[config.mk]
export PLATFORM = ihp-sg13g2
export DESIGN_NAME = visor_resultado
export DESIGN_NICKNAME = d
export VERILOG_FILES = /design/src/rtl/visor_pkg.sv /design/src/rtl/bcd_a_7seg.sv /design/src/rtl/visor_resultado.sv
export SDC_FILE = /design/constraint.sdc
export NUM_CORES = 1
export LEC_CHECK = 0
export BUFFER_PORTS_ARGS = -buffer_cell sg13g2_buf_2
export CORE_MARGIN = 24
export CORE_UTILIZATION = 63
export DETAILED_ROUTE_END_ITERATION = 8
export GPL_TIMING_DRIVEN = 1
export MAX_ROUTING_LAYER = Metal4
export PLACE_DENSITY = 0.87
export RECOVER_POWER = 100
export SLEW_MARGIN = 20
export SYNTH_ARGS = -nofsm -noshare
export SYNTH_HDL_FRONTEND = slang
export SYNTH_HIERARCHICAL = 1
export SYNTH_SLANG_ARGS = --single-unit
[constraint.sdc]
create_clock -name clk -period 2.93 [get_ports clk]
set_clock_uncertainty 0.05 [all_clocks]
set_input_delay 0.4395 -clock clk [delete_from_list [all_inputs] [get_ports clk]]
set_output_delay 0.4395 -clock clk [all_outputs]
set_load 0.05 [all_outputs]
[src/rtl/visor_pkg.sv]
// Shared types and constants for the result display back-end.
// Holds the FSM state enum, glyph constants, digit indices and conversion length.
package visor_pkg;

    typedef enum logic {
        IDLE = 1'b0,
        CONV = 1'b1
    } state_t;

    localparam logic [6:0] SEG_BLANK = 7'b1111111;
    localparam logic [6:0] SEG_MINUS = 7'b0111111;

    localparam logic [1:0] DIG_UNITS = 2'd0;
    localparam logic [1:0] DIG_TENS  = 2'd1;
    localparam logic [1:0] DIG_SIGN  = 2'd2;

    localparam logic [2:0] CONV_STEPS = 3'd5;

endpackage

[src/rtl/bcd_a_7seg.sv]
// Combinational BCD digit to active-low 7-segment decoder, order {g,f,e,d,c,b,a}.
// Ports: bcd (4-bit digit in), seg (7-bit glyph out); 10..15 decode to blank.
module bcd_a_7seg
    import visor_pkg::*;
(
    input  logic [3:0] bcd,
    output logic [6:0] seg
);

    always_comb begin
        seg = SEG_BLANK;
        case (bcd)
            4'd0: seg = 7'b1000000;
            4'd1: seg = 7'b1111001;
            4'd2: seg = 7'b0100100;
            4'd3: seg = 7'b0110000;
            4'd4: seg = 7'b0011001;
            4'd5: seg = 7'b0010010;
            4'd6: seg = 7'b0000010;
            4'd7: seg = 7'b1111000;
            4'd8: seg = 7'b0000000;
            4'd9: seg = 7'b0010000;
            default: seg = SEG_BLANK;
        endcase
    end

endmodule

[src/rtl/visor_resultado.sv]
// Result display: accepts a sign-magnitude result, converts it to BCD by
// double-dabble and scans sign/tens/units onto a 3-digit common-anode display.
// Ports: clk, rst_n (sync, active-low), res_valid/res_ready handshake,
// op, res[4:0], neg inputs; an[2:0] anodes and seg[6:0] segments (active-low).
// Optional: define LEADING_ZERO_BLANK_EN to blank the tens digit when it is 0.
module visor_resultado
    import visor_pkg::*;
#(
    parameter int REFRESH_DIV = 50000
) (
    input  logic       clk,
    input  logic       rst_n,
    input  logic       res_valid,
    output logic       res_ready,
    input  logic       op,
    input  logic [4:0] res,
    input  logic       neg,
    output logic [2:0] an,
    output logic [6:0] seg
);

    localparam int CW = (REFRESH_DIV > 2) ? $clog2(REFRESH_DIV) : 1;

    state_t     state;
    logic [2:0] iter;
    logic [7:0] bcd;
    logic [4:0] val;
    logic       cap_sign;

    logic [3:0] tens;
    logic [3:0] units;
    logic       sign;

    logic [7:0] bcd_adj;
    logic [7:0] bcd_nx;
    logic [4:0] val_nx;

    assign res_ready = (state == IDLE);

    // One double-dabble iteration: correct nibbles, then shift {bcd, val}.
    always_comb begin
        bcd_adj = bcd;
        if (bcd[3:0] >= 4'd5) bcd_adj[3:0] = bcd[3:0] + 4'd3;
        if (bcd[7:4] >= 4'd5) bcd_adj[7:4] = bcd[7:4] + 4'd3;
        {bcd_nx, val_nx} = {bcd_adj[6:0], val, 1'b0};
    end

    always_ff @(posedge clk) begin
        if (!rst_n) begin
            state    <= IDLE;
            iter     <= 3'd0;
            bcd      <= 8'd0;
            val      <= 5'd0;
            cap_sign <= 1'b0;
            tens     <= 4'd0;
            units    <= 4'd0;
            sign     <= 1'b0;
        end else begin
            case (state)
                IDLE: begin
                    if (res_valid) begin
                        val      <= op ? {1'b0, res[3:0]} : res;
                        cap_sign <= op & neg;
                        bcd      <= 8'd0;
                        iter     <= 3'd0;
                        state    <= CONV;
                    end
                end
                CONV: begin
                    bcd  <= bcd_nx;
                    val  <= val_nx;
                    iter <= iter + 3'd1;
                    if (iter == CONV_STEPS - 3'd1) begin
                        tens  <= bcd_nx[7:4];
                        units <= bcd_nx[3:0];
                        sign  <= cap_sign;
                        state <= IDLE;
                    end
                end
                default: state <= IDLE;
            endcase
        end
    end

    logic [6:0] seg_units;
    logic [6:0] seg_tens_raw;
    logic [6:0] seg_tens;

    bcd_a_7seg u_dec_units (
        .bcd (units),
        .seg (seg_units)
    );

    bcd_a_7seg u_dec_tens (
        .bcd (tens),
        .seg (seg_tens_raw)
    );

`ifdef LEADING_ZERO_BLANK_EN
    assign seg_tens = (tens == 4'd0) ? SEG_BLANK : seg_tens_raw;
`else
    assign seg_tens = seg_tens_raw;
`endif

    logic [CW-1:0] cnt;
    logic [1:0]    dig;
    logic [2:0]    an_mux;
    logic [6:0]    seg_mux;

    always_comb begin
        an_mux  = 3'b111;
        seg_mux = SEG_BLANK;
        case (dig)
            DIG_UNITS: begin
                an_mux  = 3'b110;
                seg_mux = seg_units;
            end
            DIG_TENS: begin
                an_mux  = 3'b101;
                seg_mux = seg_tens;
            end
            DIG_SIGN: begin
                an_mux  = 3'b011;
                seg_mux = sign ? SEG_MINUS : SEG_BLANK;
            end
            default: begin
                an_mux  = 3'b111;
                seg_mux = SEG_BLANK;
            end
        endcase
    end

    // Scan runs independently of the converter; outputs lag dig by one cycle.
    always_ff @(posedge clk) begin
        if (!rst_n) begin
            cnt <= '0;
            dig <= DIG_UNITS;
            an  <= 3'b111;
            seg <= SEG_BLANK;
        end else begin
            an  <= an_mux;
            seg <= seg_mux;
            if (cnt == CW'(REFRESH_DIV - 1)) begin
                cnt <= '0;
                dig <= (dig == DIG_SIGN) ? DIG_UNITS : dig + 2'd1;
            end else begin
                cnt <= cnt + CW'(1);
            end
        end
    end

endmodule
* Yosys cells after proc, flatten, opt, wreduce, memory -nomap -nowiden
Memories as Yosys holds them, arrays and structs flattened. A register that Yosys moved wholly into a read port is not among the register bits.
Cells that the tools add are included.
** Cells by class
- $lt $le $gt $ge :: 2
- Equal/unequal tests :: 5
- Mux-type cells :: 20
- Add/sub/neg operators :: 5
- Reduce and logical (&&, ||, !) cells :: 4
- Bitwise operators :: 3
** Operators with widths (count)
- $pmux 7 s3 :: 1
- $mux 4 :: 5
- $add 16x1->16 const B :: 1
- $eq 16x16->1 const B :: 1
- $pmux 8 s2 :: 1
- $mux 5 :: 2
- $pmux 5 s2 :: 1
- $pmux 3 s3 :: 1
- $ge 4x3->1 const B :: 2
- $mux 8 :: 1
- $mux 7 :: 1
- $mux 3 :: 2
- $pmux 3 s2 :: 1
- $add 4x2->4 const B :: 1
- $reduce_and 2->1 :: 2
- $add 3x1->3 const B :: 1
- $add 3x2->3 const B :: 1
- $eq 3x3->1 const B :: 1
- $add 2x1->2 const B :: 1
- $eq 2x1->1 const B :: 1
- $eq 2x2->1 const B :: 1
- $logic_not 2->1 :: 1
- $mux 1 :: 2
- $mux 2 :: 1
- other kinds (5) :: 6
** Word-level totals
- Output and inout bits :: 11
- ROM bits :: 224
- Register bits :: 55
- Memories kept :: 2
- Input bits :: 10
** Memories
- (no name shown) :: words 16, width 7, read ports 1, clocked after Yosys merged registers in 1, wr ports 0, line bcd_a_7seg.sv:12 : case (bcd)
- (no name shown) :: words 16, width 7, read ports 1, clocked after Yosys merged registers in 1, wr ports 0, line bcd_a_7seg.sv:12

* Longest topological paths before layout
Gate-level depths: netlist of run 1.
- Depth after elaboration :: 4
- Depth in mapped cells :: 6
- Gate-level depth less buffers :: 6

* Modules after synthesis
Netlist of run 1, hierarchy kept.
** Modules (own cells, without submodules)
- visor_resultado :: area each 4808.2 sq um, cells an instance 287, instances 1
- bcd_a_7seg at u_dec_tens :: area each 270.3 sq um, cells an instance 26, instances 1
- bcd_a_7seg at u_dec_units :: area each 215.9 sq um, cells an instance 25, instances 1

* Least setup slack after synthesis of run 1
No wires, ideal clock.
- Path kind :: flip-flop to flip-flop
- Start :: register cnt[1]
- End :: register cnt[11]
- Period minus slack after synthesis :: 1.118 ns
- Setup time :: 0.119 ns
- Slack :: 1.812 ns
- Path buffers :: 1
- Data required time :: 2.761 ns
- Stages on the path, launching flop included :: 6
- Arrival :: 0.949 ns
- Path through :: dfrbpq_1 > nand4_1 > or4_1 > o21ai_1 > buf_4 > nor2_1
** Between the ends
- Longest elaborated chain between the ends :: 2
** Ends and longest elaborated chain
- start, declared :: line visor_resultado.sv:105 : logic [CW-1:0] cnt;
- start signal, assigned :: line visor_resultado.sv:147 : cnt <= cnt + CW'(1);
- branches (longest 2 deep; another with $add 16x1->16)
Parallel ways; which one is timed is not known.
A chain may end at the register's enable or synchronous reset.

* Final worst setup path of run 1
- Start :: register cnt[0]
- End :: register cnt[10]
Same word-level chain as after synthesis.

==> summary.txt, run 1 <==
Global route
  – Metal4 usage: 0
  – GR Layer Usage Metal2: 0.154
  – Initial antenna violation count: 0
  – GRT Max-Usage Layer: Metal2
  – Tot GR Track Use: 0.0807
  – Gr ovfl total: 0
  – First-pass GRT wire length: 13300 um
  – GR Layer Usage Metal3: 0.0860
  – Vias in the first global route: 2351
  – Largest net degree at the start of global routing: 9

Setup path
  – Largest fanout on the critical path: 8
  – Startpoint class of the critical path: flip-flop
  – Critical Path RT: 2.99 ns
  – Crit path kind: flip-flop to flip-flop
  – Worst Path Arrival: 1.62 ns
  – CP Capture Type: flip-flop

Synthesis
  – Mean Syn Cell Area: 15.7 sq um
  – YS warnings: 5
  – Flops & latches, synth: 55
  – Post-synthesis cell area: 0.00529 sq mm
  – Synth cell types: 29
  – Sequential area share after synthesis: 0.509
  – Most used DFF post-synth: dfrbpq_1
  – Cells after Synth: 338

Timing
  – Pins Over Slew Limit: 0
  – Hold Vio Cnt, Final: 0
  – Fmax: 639 MHz
  – Max-fanout violation count: 0
  – Period utilization: 0.534
  – TNS Setup: 0 ns
  – Final setup vio count: 0
  – Rel. slew slack: 0.855
  – RSZ-0062 raised after global routing: no
  – Crit path time final: 1.57 ns
  – Worst Tran Pin Value: 0.364 ns

Clock network
  – Reg clk slew, reported paths: 0.05 ns
  – Post-CTS sizing: 0
  – CTS buffer count: 9
  – CTS max path bufs: 2
  – Post-CTS Hold Buffers: 0
  – CTS root buf: buf_4
  – Htree depth: 3
  – # Post-CTS Setup Buffers: 0
  – CTS tree: done
  – Skew-Pair Late Insertion Delay: 0.22 ns
  – Clock sinks: 55

Die
  – Number of placed I/O pins: 21
  – TAP cells: 0
  – Area of the core: 0.00793 sq mm
  – Die Area: 0.0195 sq mm
  – Die X-Extent: 140 um
  – Die height: 140 um
  – Initial Utilization: 0.668
  – FP Rows: 23

Routing
  – DR iter-0 viols: 135
  – Drt total wl: 7730 um
  – WL/cell: 18.0 um
  – DRC viols: 0
  – Via density: 5.56
  – Drt pass-1 iters: 4
  – ANT nets after route: 0
  – Routed vias: 2390

Placement
  – IO buf count: 20
  – Placed insts: 420
  – GPL Wtd Cong: 0.607
  – Placed wire-length estimate: 6090 um

Finish
  – Commonest non-fill, non-tap cells in the layout: dfrbpq_1 (55), tiehi (55), nor2_1 (38)
  – Non-Filler Instances: 430
  – Share of layout cells above drive strength 1: 0.0419
  – Layout area overhead: 13.0%
  – Antenna cells: 0
  – # fillers: 357
  – Final Net Count: 441

Outcome
  – Run status: finished clean

Power and ir drop
  – Worst VDD drop: 2470 uV
  – Leak: 146 nW
  – Power Dens Cells: 224 mW/mm^2

Run
  – Maximum capacitance violations: 0

Hold path
  – Worst min path class: flip-flop to flip-flop
==> metal layers <==
metal	wire length, um	part of all wire	up-vias
Metal5	0	0	-
Metal4	334	0.043	0
Metal3	3310	0.43	53
Metal2	4080	0.53	1031
Metal1	-	-	1306
==> kinds of logic after synthesis <==
| group | after synthesis | synth area share |
|---|---|---|
| buffers and inverters | 34 | 0.0480 |
| and+or+nand+nor | 164 | 0.266 |
| muxes | 7 | 0.0240 |
| AOI/OAI and AO/OA | 60 | 0.105 |
| xor gates and xnor gates | 17 | 0.0466 |
| other | 1 | 0.00137 |
| DFF | 55 | 0.509 |
==> report_power, final <==
group          switching, mW  internal (mW)
clock                  0.145          0.114
combinational         0.0419         0.0158
sequential           0.00589           1.02
total                  0.193           1.15
==> registers in the layout (all words and copies together), names as in the netlist <==
register	count
an	3
bcd	8
cap_sign	1
cnt	16
dig	2
iter	3
seg	7
sign	1
state	1
tens	4
units	4
val	5
==> synthesized netlist by cell type, types with 2 or more instances <==
library cell,count,area share
nand2b_1,13,0.022
nor2_2,2,0.0041
nor2b_1,6,0.010
nand3b_1,2,0.0048
nand3_1,18,0.031
nor4_1,6,0.012
nand4_1,7,0.014
mux2_1,7,0.024
dfrbpq_1,55,0.51
or2_1,5,0.0086
o21ai_1,20,0.034
a21oi_1,35,0.060
a22oi_1,3,0.0061
nor2_1,37,0.051
buf_1,11,0.015
and2_1,9,0.015
xor2_1,2,0.0055
inv_1,21,0.022
nand2_1,36,0.049
xnor2_1,15,0.041
a21o_1,2,0.0048
nor3_1,19,0.033
==> stage by stage <==
step	worst slack [ns]	area (sq um)	util	hold slack [ns]	total power, mW
finish	1.36	5980	0.754	0.261	1.34
global route	1.21	5980	0.754	0.288	1.39
CTS	1.36	6020	0.759	0.268	1.35
detailed placement	1.37	5880	0.742	0.243	1.10
global placement	1.46	5880	0.742	0.239	1.10
floorplan	1.81	5690	-	0.223	1.08
==> critical path, stage by stage, from the launching register on <==
cell      delay [ns]
dfrbpq_1        0.23
nand4_1         0.33
or4_1           0.28
o21ai_1         0.25
buf_1           0.22
nor2_1          0.07
==> layout make-up <==
| type | instances | area [sq um] | share of cell area |
|---|---|---|---|
| inverters | 21 | 114 | 0.0191 |
| multi-input cells | 248 | 2330 | 0.389 |
| tie cells | 55 | 399 | 0.0667 |
| flip-flops and latches | 55 | 2690 | 0.450 |
| clock inverters | 1 | 5.44 | 0.000910 |
| repair buffers | 41 | 310 | 0.0519 |
| clock buffers | 9 | 131 | 0.0218 |
==> path summary, 6_finish.rpt <==
kind,from,endpoint,slack (ns),cells after the start
setup / recovery,cnt[0]$_SDFF_PP0_,cnt[10]$_SDFF_PP0_,1.36,5
hold reg to reg,val[0]$_SDFFE_PN0P_,val[1]$_SDFFE_PN0P_,0.26,2
hold / removal,val[0]$_SDFFE_PN0P_,val[1]$_SDFFE_PN0P_,0.26,2
setup reg to reg,cnt[0]$_SDFF_PP0_,cnt[10]$_SDFF_PP0_,1.36,5
Note: power is estimated with default switching activity, not from simulation.
==> run 2: changes to the inputs <==
--- a/config.mk
+++ b/config.mk
@@ -5,13 +5,14 @@
 export SDC_FILE = /design/constraint.sdc
 export NUM_CORES = 1
 export LEC_CHECK = 0
+export ABC_AREA = 1
 export BUFFER_PORTS_ARGS = -buffer_cell sg13g2_buf_2
 export CORE_MARGIN = 24
-export CORE_UTILIZATION = 63
+export CORE_UTILIZATION = 57
 export DETAILED_ROUTE_END_ITERATION = 8
 export GPL_TIMING_DRIVEN = 1
 export MAX_ROUTING_LAYER = Metal4
-export PLACE_DENSITY = 0.87
+export PLACE_DENSITY = 0.8
 export RECOVER_POWER = 100
 export SLEW_MARGIN = 20
 export SYNTH_ARGS = -nofsm -noshare
==> constraint.sdc (replaced) <==
create_clock -name clk -period 1.5 [get_ports clk]
set_clock_uncertainty 0.05 [all_clocks]
set_input_delay 0.225 -clock clk [delete_from_list [all_inputs] [get_ports clk]]
set_output_delay 0.225 -clock clk [all_outputs]
set_load 0.05 [all_outputs]
==> run 2 against run 1 <==
Net effect:
- count of clock-buffer cells in the layout stayed put
- power rose by 95%
- clock power is 97% higher
- core utilization is 5.0 points lower
- cell count is 4.2% lower
==> summary.txt, run 2 <==
Routing
  – DR iter-0 viols: 160 (was 135)
  – DRC viols: 0 (unchanged)
  – Routed vias: 2111 (was 2390)
  – Drt total wl: 7030 um (was 7730 um)
  – Drt pass-1 iters: 4 (unchanged)
  – Via density: 5.12 (was 5.56)
  – WL/cell: 17.1 um (was 18.0 um)
  – ANT nets after route: 0 (unchanged)

Global route
  – Gr ovfl total: 0 (unchanged)
  – First-pass GRT wire length: 11600 um (was 13300 um)
  – Vias in the first global route: 2176 (was 2351)
  – Initial antenna violation count: 0 (unchanged)
  – Tot GR Track Use: 0.0703 (was 0.0807)
  – Largest net degree at the start of global routing: 9 (unchanged)

Die
  – Area of the core: 0.00805 sq mm (was 0.00793 sq mm)
  – Number of placed I/O pins: 21 (unchanged)
  – Die Area: 0.0198 sq mm (was 0.0195 sq mm)
  – Initial Utilization: 0.608 (was 0.668)
  – FP Rows: 23 (unchanged)
  – Die X-Extent: 141 um (was 140 um)
  – TAP cells: 0 (unchanged)
  – Die height: 141 um (was 140 um)

Synthesis
  – Post-synth top cells: nand2_1 (61), dfrbpq_1 (55), nor2_1 (40), inv_1 (39), nor3_1 (19) (was dfrbpq_1 (55), nor2_1 (37), nand2_1 (36), a21oi_1 (35), inv_1 (21))
  – Cell accounting for the most synthesized area: dfrbpq_1 (unchanged)
  – Cells after Synth: 319 (was 338)
  – Most common cell in the netlist: nand2_1 (was dfrbpq_1)
  – Post-synth top area share: 0.550 (was 0.509)
  – Most used DFF post-synth: dfrbpq_1 (unchanged)
  – Sequential area share after synthesis: 0.550 (was 0.509)
  – Flops & latches, synth: 55 (unchanged)
  – Post-synthesis cell area: 0.00490 sq mm (was 0.00529 sq mm)
  – Leading post-synthesis cells by cell area: dfrbpq_1 (55%), nand2_1 (9.0%), nor2_1 (5.9%) (was dfrbpq_1 (51%), a21oi_1 (6.0%), nor2_1 (5.1%))
  – Mean Syn Cell Area: 15.4 sq um (was 15.7 sq um)
  – Synth cell types: 26 (was 29)
  – YS warnings: 5 (unchanged)

Setup path
  – Largest fanout on the critical path: 4 (was 8)
  – Worst Path Arrival: 1.50 ns (was 1.62 ns)
  – Critical Path RT: 1.57 ns (was 2.99 ns)
  – Crit path kind: flip-flop to flip-flop (unchanged)
  – CP Capture Type: flip-flop (unchanged)
  – Startpoint class of the critical path: flip-flop (unchanged)

Timing
  – Worst Tran Pin Value: 0.302 ns (was 0.364 ns)
  – Fmax: 700 MHz (was 639 MHz)
  – Final setup vio count: 0 (unchanged)
  – RSZ-0062 raised after global routing: yes (was no)
  – Period utilization: 0.952 (was 0.534)
  – TNS Setup: 0 ns (unchanged)
  – Hold Vio Cnt, Final: 0 (unchanged)
  – Rel. slew slack: 0.880 (was 0.855)
  – Max-fanout violation count: 0 (unchanged)
  – Pins Over Slew Limit: 0 (unchanged)
  – Crit path time final: 1.43 ns (was 1.57 ns)

Power and ir drop
  – Switching power: 376 uW (was 193 uW)
  – Switch share: 0.144 (about the same)
  – Pint: 2.24 mW (was 1.15 mW)
  – Design Power: 2.62 mW (was 1.34 mW)
  – Sequential share of power: 0.765 (was 0.763)
  – Power Dens Cells: 461 mW/mm^2 (was 224 mW/mm^2)
  – Combinational power share: 0.040 (was 0.043)
  – Leak: 172 nW (was 146 nW)
  – Clock share of power: 0.195 (was 0.193)
  – Worst VDD drop: 5520 uV (was 2470 uV)

Finish
  – Non-Filler Instances: 412 (was 430)
  – Commonest non-fill, non-tap cell in the layout: nand2_1
  – Commonest non-fill, non-tap cells in the layout: nand2_1 (61), tiehi (55), dfrbpq_1 (53) (was dfrbpq_1 (55), tiehi (55), nor2_1 (38))
  – Max reg flops: 16 (unchanged)
  – Share of layout cells above drive strength 1: 0.131 (was 0.0419)
  – Antenna cells: 0 (unchanged)
  – Layout area overhead: 15.9% (was 13.0%)
  – Final Net Count: 423 (was 441)
  – Largest Register: cnt (unchanged)
  – Biggest regs: cnt (16), bcd (8), seg (7) (unchanged)

Clock network
  – Reg clk slew, reported paths: 0.05 ns (about the same)
  – CTS root buf: buf_4 (unchanged)
  – CTS buffer count: 9 (unchanged)
  – CTS max path bufs: 2 (unchanged)
  – CTS tree: done (unchanged)
  – Htree depth: 3 (unchanged)
  – Skew-Pair Late Insertion Delay: 0.23 ns (was 0.22 ns)
  – Clock sinks: 55 (unchanged)

Outcome
  – Run status: finished clean (unchanged)

Placement
  – IO buf count: 20 (unchanged)
  – GPL Wtd Cong: 0.606 (was 0.607)
  – Placed wire-length estimate: 5480 um (was 6090 um)
  – Placed insts: 396 (was 420)

Run
  – Maximum capacitance violations: 0 (unchanged)

Hold path
  – Worst min path class: primary input to flip-flop (was flip-flop to flip-flop)
run 2: power by group through the flow:
stage | clock network [mW] | registers (mW) | logic, mW
after CTS | 0.537 | 2.00 | 0.104
after global routing | 0.584 | 2.00 | 0.117
after detailed placement | 0 | 2.03 | 0.103
final | 0.512 | 2.00 | 0.105
after floorplan | 0 | 2.04 | 0.0564
after global placement | 0 | 2.03 | 0.102
run 2: worst max-delay path, stage by stage (launching register included):
cell and delay [ns]:
dfrbpq_2 0.21, nand2_2 0.07, nor3_2 0.09, nand4_1 0.18
nor3_2 0.15, nand3_1 0.16, nor3_2 0.20, nand2_2 0.10
nand2_2 0.03, nor2b_2 0.08
run 2: kinds of logic (layout without fill, tap and decap cells):
group,Yosys count,count (layout),share of synthesized area
other,1,55,0.00148
AOI/OAI and AO/OA,53,53,0.110
xor gates and xnor gates,6,6,0.0178
and+or+nand+nor,153,153,0.258
DFF,55,55,0.550
buffers and inverters,51,90,0.0626
run 2: layer usage:
metal,vias to the layer above,global-route usage,wire (um)
Metal5,-,-,0
Metal4,0,0,77
Metal3,16,0.0835,3210
Metal2,880,0.123,3750
Metal1,1215,-,-
run 2: layout make-up:
class                      instances  area, sq um
sequential                        55         2700
fill                             390         2380
multi-input combinational        212         1890
tie                               55          399
timing repair buffer              35          292
inverter                          45          263
clock buffer                       9          131
clock inverter                     1         5.44
run 2: per-stage QoR:
step / cell area, sq um / hold WS [ns] / util / worst slack [ns]
CTS: 5630 / 0.107 / 0.699 / 0.0456
detailed placement: 5490 / 0.243 / 0.682 / 0.0626
finish: 5680 / 0.119 / 0.705 / 0.0715
global placement: 5490 / 0.218 / 0.682 / 0.154
global route: 5680 / 0.0991 / 0.705 / -0.0361
floorplan: 5290 / 0.208 / - / 0.178
run 2: final timing paths:
| path | start | endpoint | slack, ns | cells past startpoint |
|---|---|---|---|---|
| hold / removal | res[1] | val[1]$_SDFFE_PN0P_ | 0.12 | 3 |
| setup reg to reg | cnt[0]$_SDFF_PP0_ | cnt[15]$_SDFF_PP0_ | 0.07 | 9 |
| setup / recovery | cnt[0]$_SDFF_PP0_ | cnt[15]$_SDFF_PP0_ | 0.07 | 9 |
| hold reg to reg | cnt[0]$_SDFF_PP0_ | cnt[0]$_SDFF_PP0_ | 0.23 | 1 |
run 2: what timing repair did:
action,CTS,global route
hold buffers,0,0
resized for setup,0,2
setup endpoints to repair,0,3
setup buffers,0,6
endpoints found under the hold margin,0,0
==> run 3: changes to the inputs <==
--- a/config.mk
+++ b/config.mk
@@ -8,11 +8,11 @@
 export ABC_AREA = 1
 export BUFFER_PORTS_ARGS = -buffer_cell sg13g2_buf_2
 export CORE_MARGIN = 24
-export CORE_UTILIZATION = 57
+export CORE_UTILIZATION = 62
 export DETAILED_ROUTE_END_ITERATION = 8
 export GPL_TIMING_DRIVEN = 1
 export MAX_ROUTING_LAYER = Metal4
-export PLACE_DENSITY = 0.8
+export PLACE_DENSITY = 0.86
 export RECOVER_POWER = 100
 export SLEW_MARGIN = 20
 export SYNTH_ARGS = -nofsm -noshare
==> constraint.sdc (replaced) <==
create_clock -name clk -period 1.7 [get_ports clk]
set_clock_uncertainty 0.05 [all_clocks]
set_input_delay 0.255 -clock clk [delete_from_list [all_inputs] [get_ports clk]]
set_output_delay 0.255 -clock clk [all_outputs]
set_load 0.05 [all_outputs]
==> run 3 against run 2 <==
Net effect:
- final area down 1.5%
- via count about the same
- sequential share of layout area up 0.66 points
- wire length is 1.3% lower
- global-route usage hardly changed
- highest routed layer unchanged
- sequential power down 11%
- power shrank 12%
- critical endpoint unchanged
==> summary.txt, run 3 (synthesized netlist as in run 2, its figures left out) <==
Finish
  – Max reg flops: 16 (unchanged)
  – Commonest non-fill, non-tap cell in the layout: nand2_1 (unchanged)
  – Commonest non-fill, non-tap cells in the layout: nand2_1 (61), dfrbpq_1 (55), tiehi (55) (was nand2_1 (61), tiehi (55), dfrbpq_1 (53))
  – Final Net Count: 415 (was 423)
  – Share of layout cells above drive strength 1: 0.0965 (was 0.131)
  – Antenna cells: 0 (unchanged)
  – Largest Register: cnt (unchanged)
  – Layout area overhead: 14.2% (was 15.9%)
  – Biggest regs: cnt (16), bcd (8), seg (7) (unchanged)

Hold path
  – Min-Delay Startpoint: res[2] (was res[1])
  – WHS Endpoint: val[2]$_SDFFE_PN0P_ (was val[1]$_SDFFE_PN0P_)
  – Hold depth: 3 (unchanged)
  – Worst min path class: primary input to flip-flop (unchanged)

Routing
  – WL/cell: 17.2 um (was 17.1 um)
  – Routed vias: 2109 (was 2111)
  – Via density: 5.22 (was 5.12)
  – Drt total wl: 6940 um (was 7030 um)
  – WL Metal4: 121 um (was 77 um)
  – DRC viols: 0 (unchanged)
  – DR iter-0 viols: 159 (was 160)
  – DRT Metal2 WL: 3720 um (was 3750 um)
  – ANT nets after route: 0 (unchanged)
  – DR WL Metal3: 3100 um (was 3210 um)
  – Drt pass-1 iters: 4 (unchanged)

Global route
  – Tot GR Track Use: 0.0700 (was 0.0703)
  – Largest net degree at the start of global routing: 9 (unchanged)
  – Vias in the first global route: 2149 (was 2176)
  – First-pass GRT wire length: 11500 um (was 11600 um)
  – Initial antenna violation count: 0 (unchanged)
  – Gr ovfl total: 0 (unchanged)

Placement
  – Placed wire-length estimate: 5510 um (was 5480 um)
  – IO buf count: 20 (unchanged)
  – GPL Wtd Cong: 0.612 (was 0.606)

Clock network
  – Skew-Pair Late Insertion Delay: 0.22 ns (was 0.23 ns)
  – Post-CTS sizing: 0 (unchanged)
  – Htree depth: 3 (unchanged)
  – CTS root buf: buf_4 (unchanged)
  – CTS max path bufs: 2 (unchanged)
  – # Post-CTS Setup Buffers: 0 (unchanged)
  – CTS buffer count: 9 (unchanged)
  – CTS tree: done (unchanged)
  – Clock sinks: 55 (unchanged)
  – Post-CTS Hold Buffers: 0 (unchanged)
  – Reg clk slew, reported paths: 0.05 ns (about the same)

Power and ir drop
  – Power Dens Cells: 412 mW/mm^2 (was 461 mW/mm^2)
  – Worst VDD drop: 2540 uV (was 5520 uV)
  – Design Power: 2.30 mW (was 2.62 mW)
  – Leak: 132 nW (was 172 nW)

Setup path
  – Crit path kind: flip-flop to flip-flop (unchanged)
  – Worst flop-to-flop path endpoint: cnt[15]$_SDFF_PP0_ (unchanged)
  – Largest fanout on the critical path: 5 (was 4)
  – CP Capture Type: flip-flop (unchanged)
  – R2r setup slk: 0.18 ns (was 0.07 ns)
  – Startpoint class of the critical path: flip-flop (unchanged)
  – Worst Path Arrival: 1.59 ns (was 1.50 ns)
  – Critical Path RT: 1.77 ns (was 1.57 ns)
  – R2R depth: 9 (unchanged)
  – R2r startpoint: cnt[0]$_SDFF_PP0_ (unchanged)

Timing
  – Period utilization: 0.894 (was 0.952)
  – Fmax: 658 MHz (was 700 MHz)
  – Final setup vio count: 0 (unchanged)
  – Max-fanout violation count: 0 (unchanged)
  – RSZ-0062 raised after global routing: no (was yes)
  – Crit path time final: 1.52 ns (was 1.43 ns)
  – Worst Tran Pin Value: 0.287 ns (was 0.302 ns)
  – Hold Vio Cnt, Final: 0 (unchanged)
  – TNS Setup: 0 ns (unchanged)
  – Rel. slew slack: 0.886 (was 0.880)
  – Pins Over Slew Limit: 0 (unchanged)

Die
  – Die Area: 0.0187 sq mm (was 0.0198 sq mm)
  – Die X-Extent: 137 um (was 141 um)
  – FP Rows: 22 (was 23)
  – Initial Utilization: 0.663 (was 0.608)
  – Number of placed I/O pins: 21 (unchanged)
  – Area of the core: 0.00738 sq mm (was 0.00805 sq mm)
  – TAP cells: 0 (unchanged)
  – Die height: 137 um (was 141 um)

Outcome
  – Run status: finished clean (unchanged)

Run
  – Maximum capacitance violations: 0 (unchanged)
[run 3: changes by cell type in the layout (fill, tap and decap cells not counted), sizes merged]
| cell | before | now |
|---|---|---|
| buf | 44 | 36 |
[run 3: how the worst max path moves through the flow]
| stage | slack [ns] | from | end |
|---|---|---|---|
| floorplan | 0.38 | cnt[0]$_SDFF_PP0_ | cnt[15]$_SDFF_PP0_ |
| global placement | 0.29 | cnt[0]$_SDFF_PP0_ | cnt[15]$_SDFF_PP0_ |
| detailed placement | 0.22 | cnt[0]$_SDFF_PP0_ | cnt[15]$_SDFF_PP0_ |
| CTS | 0.20 | cnt[0]$_SDFF_PP0_ | cnt[15]$_SDFF_PP0_ |
| global route | 0.02 | cnt[0]$_SDFF_PP0_ | cnt[15]$_SDFF_PP0_ |
| finish | 0.18 | cnt[0]$_SDFF_PP0_ | cnt[15]$_SDFF_PP0_ |
[run 3: per-stage QoR]
step	std cells	area, sq um	utilization	hold slack [ns]	setup slack, ns
2_1_floorplan	373	5290	-	0.208	0.378
3_3_place_gp	394	5480	0.742	0.218	0.286
3_5_place_dp	394	5480	0.742	0.227	0.217
4_1_cts	404	5610	0.760	0.151	0.195
5_1_grt	404	5590	0.757	0.145	0.0198
6_report	404	5590	0.757	0.157	0.180
[run 3: final cells by class]
class	instances	area (sq um)
sequential	55	2690
multi-input combinational	212	1890
fill	351	1790
tie	55	399
inverter	45	263
timing repair buffer	27	210
clock buffer	9	131
clock inverter	1	5.44
[run 3: worst max-delay path, stage by stage, from the launching register on]
cell and delay (ns):
dfrbpq_1 0.21, nand2_2 0.07, nor3_2 0.14, nand4_1 0.21
nor3_2 0.16, nand3_1 0.17, nor3_2 0.18, nand3_1 0.12
nand2_1 0.08, nor2b_2 0.03
[run 3: where the power goes]
part | internal (mW) | switching, mW
clock network | 0.197 | 0.252
registers | 1.76 | 0.00831
logic | 0.0214 | 0.0689
[run 3: metal layers]
layer,GRT usage,share of wire
Metal2,0.123,0.54
Metal3,0.0827,0.45
Metal4,0.000237,0.017
Metal5,-,0
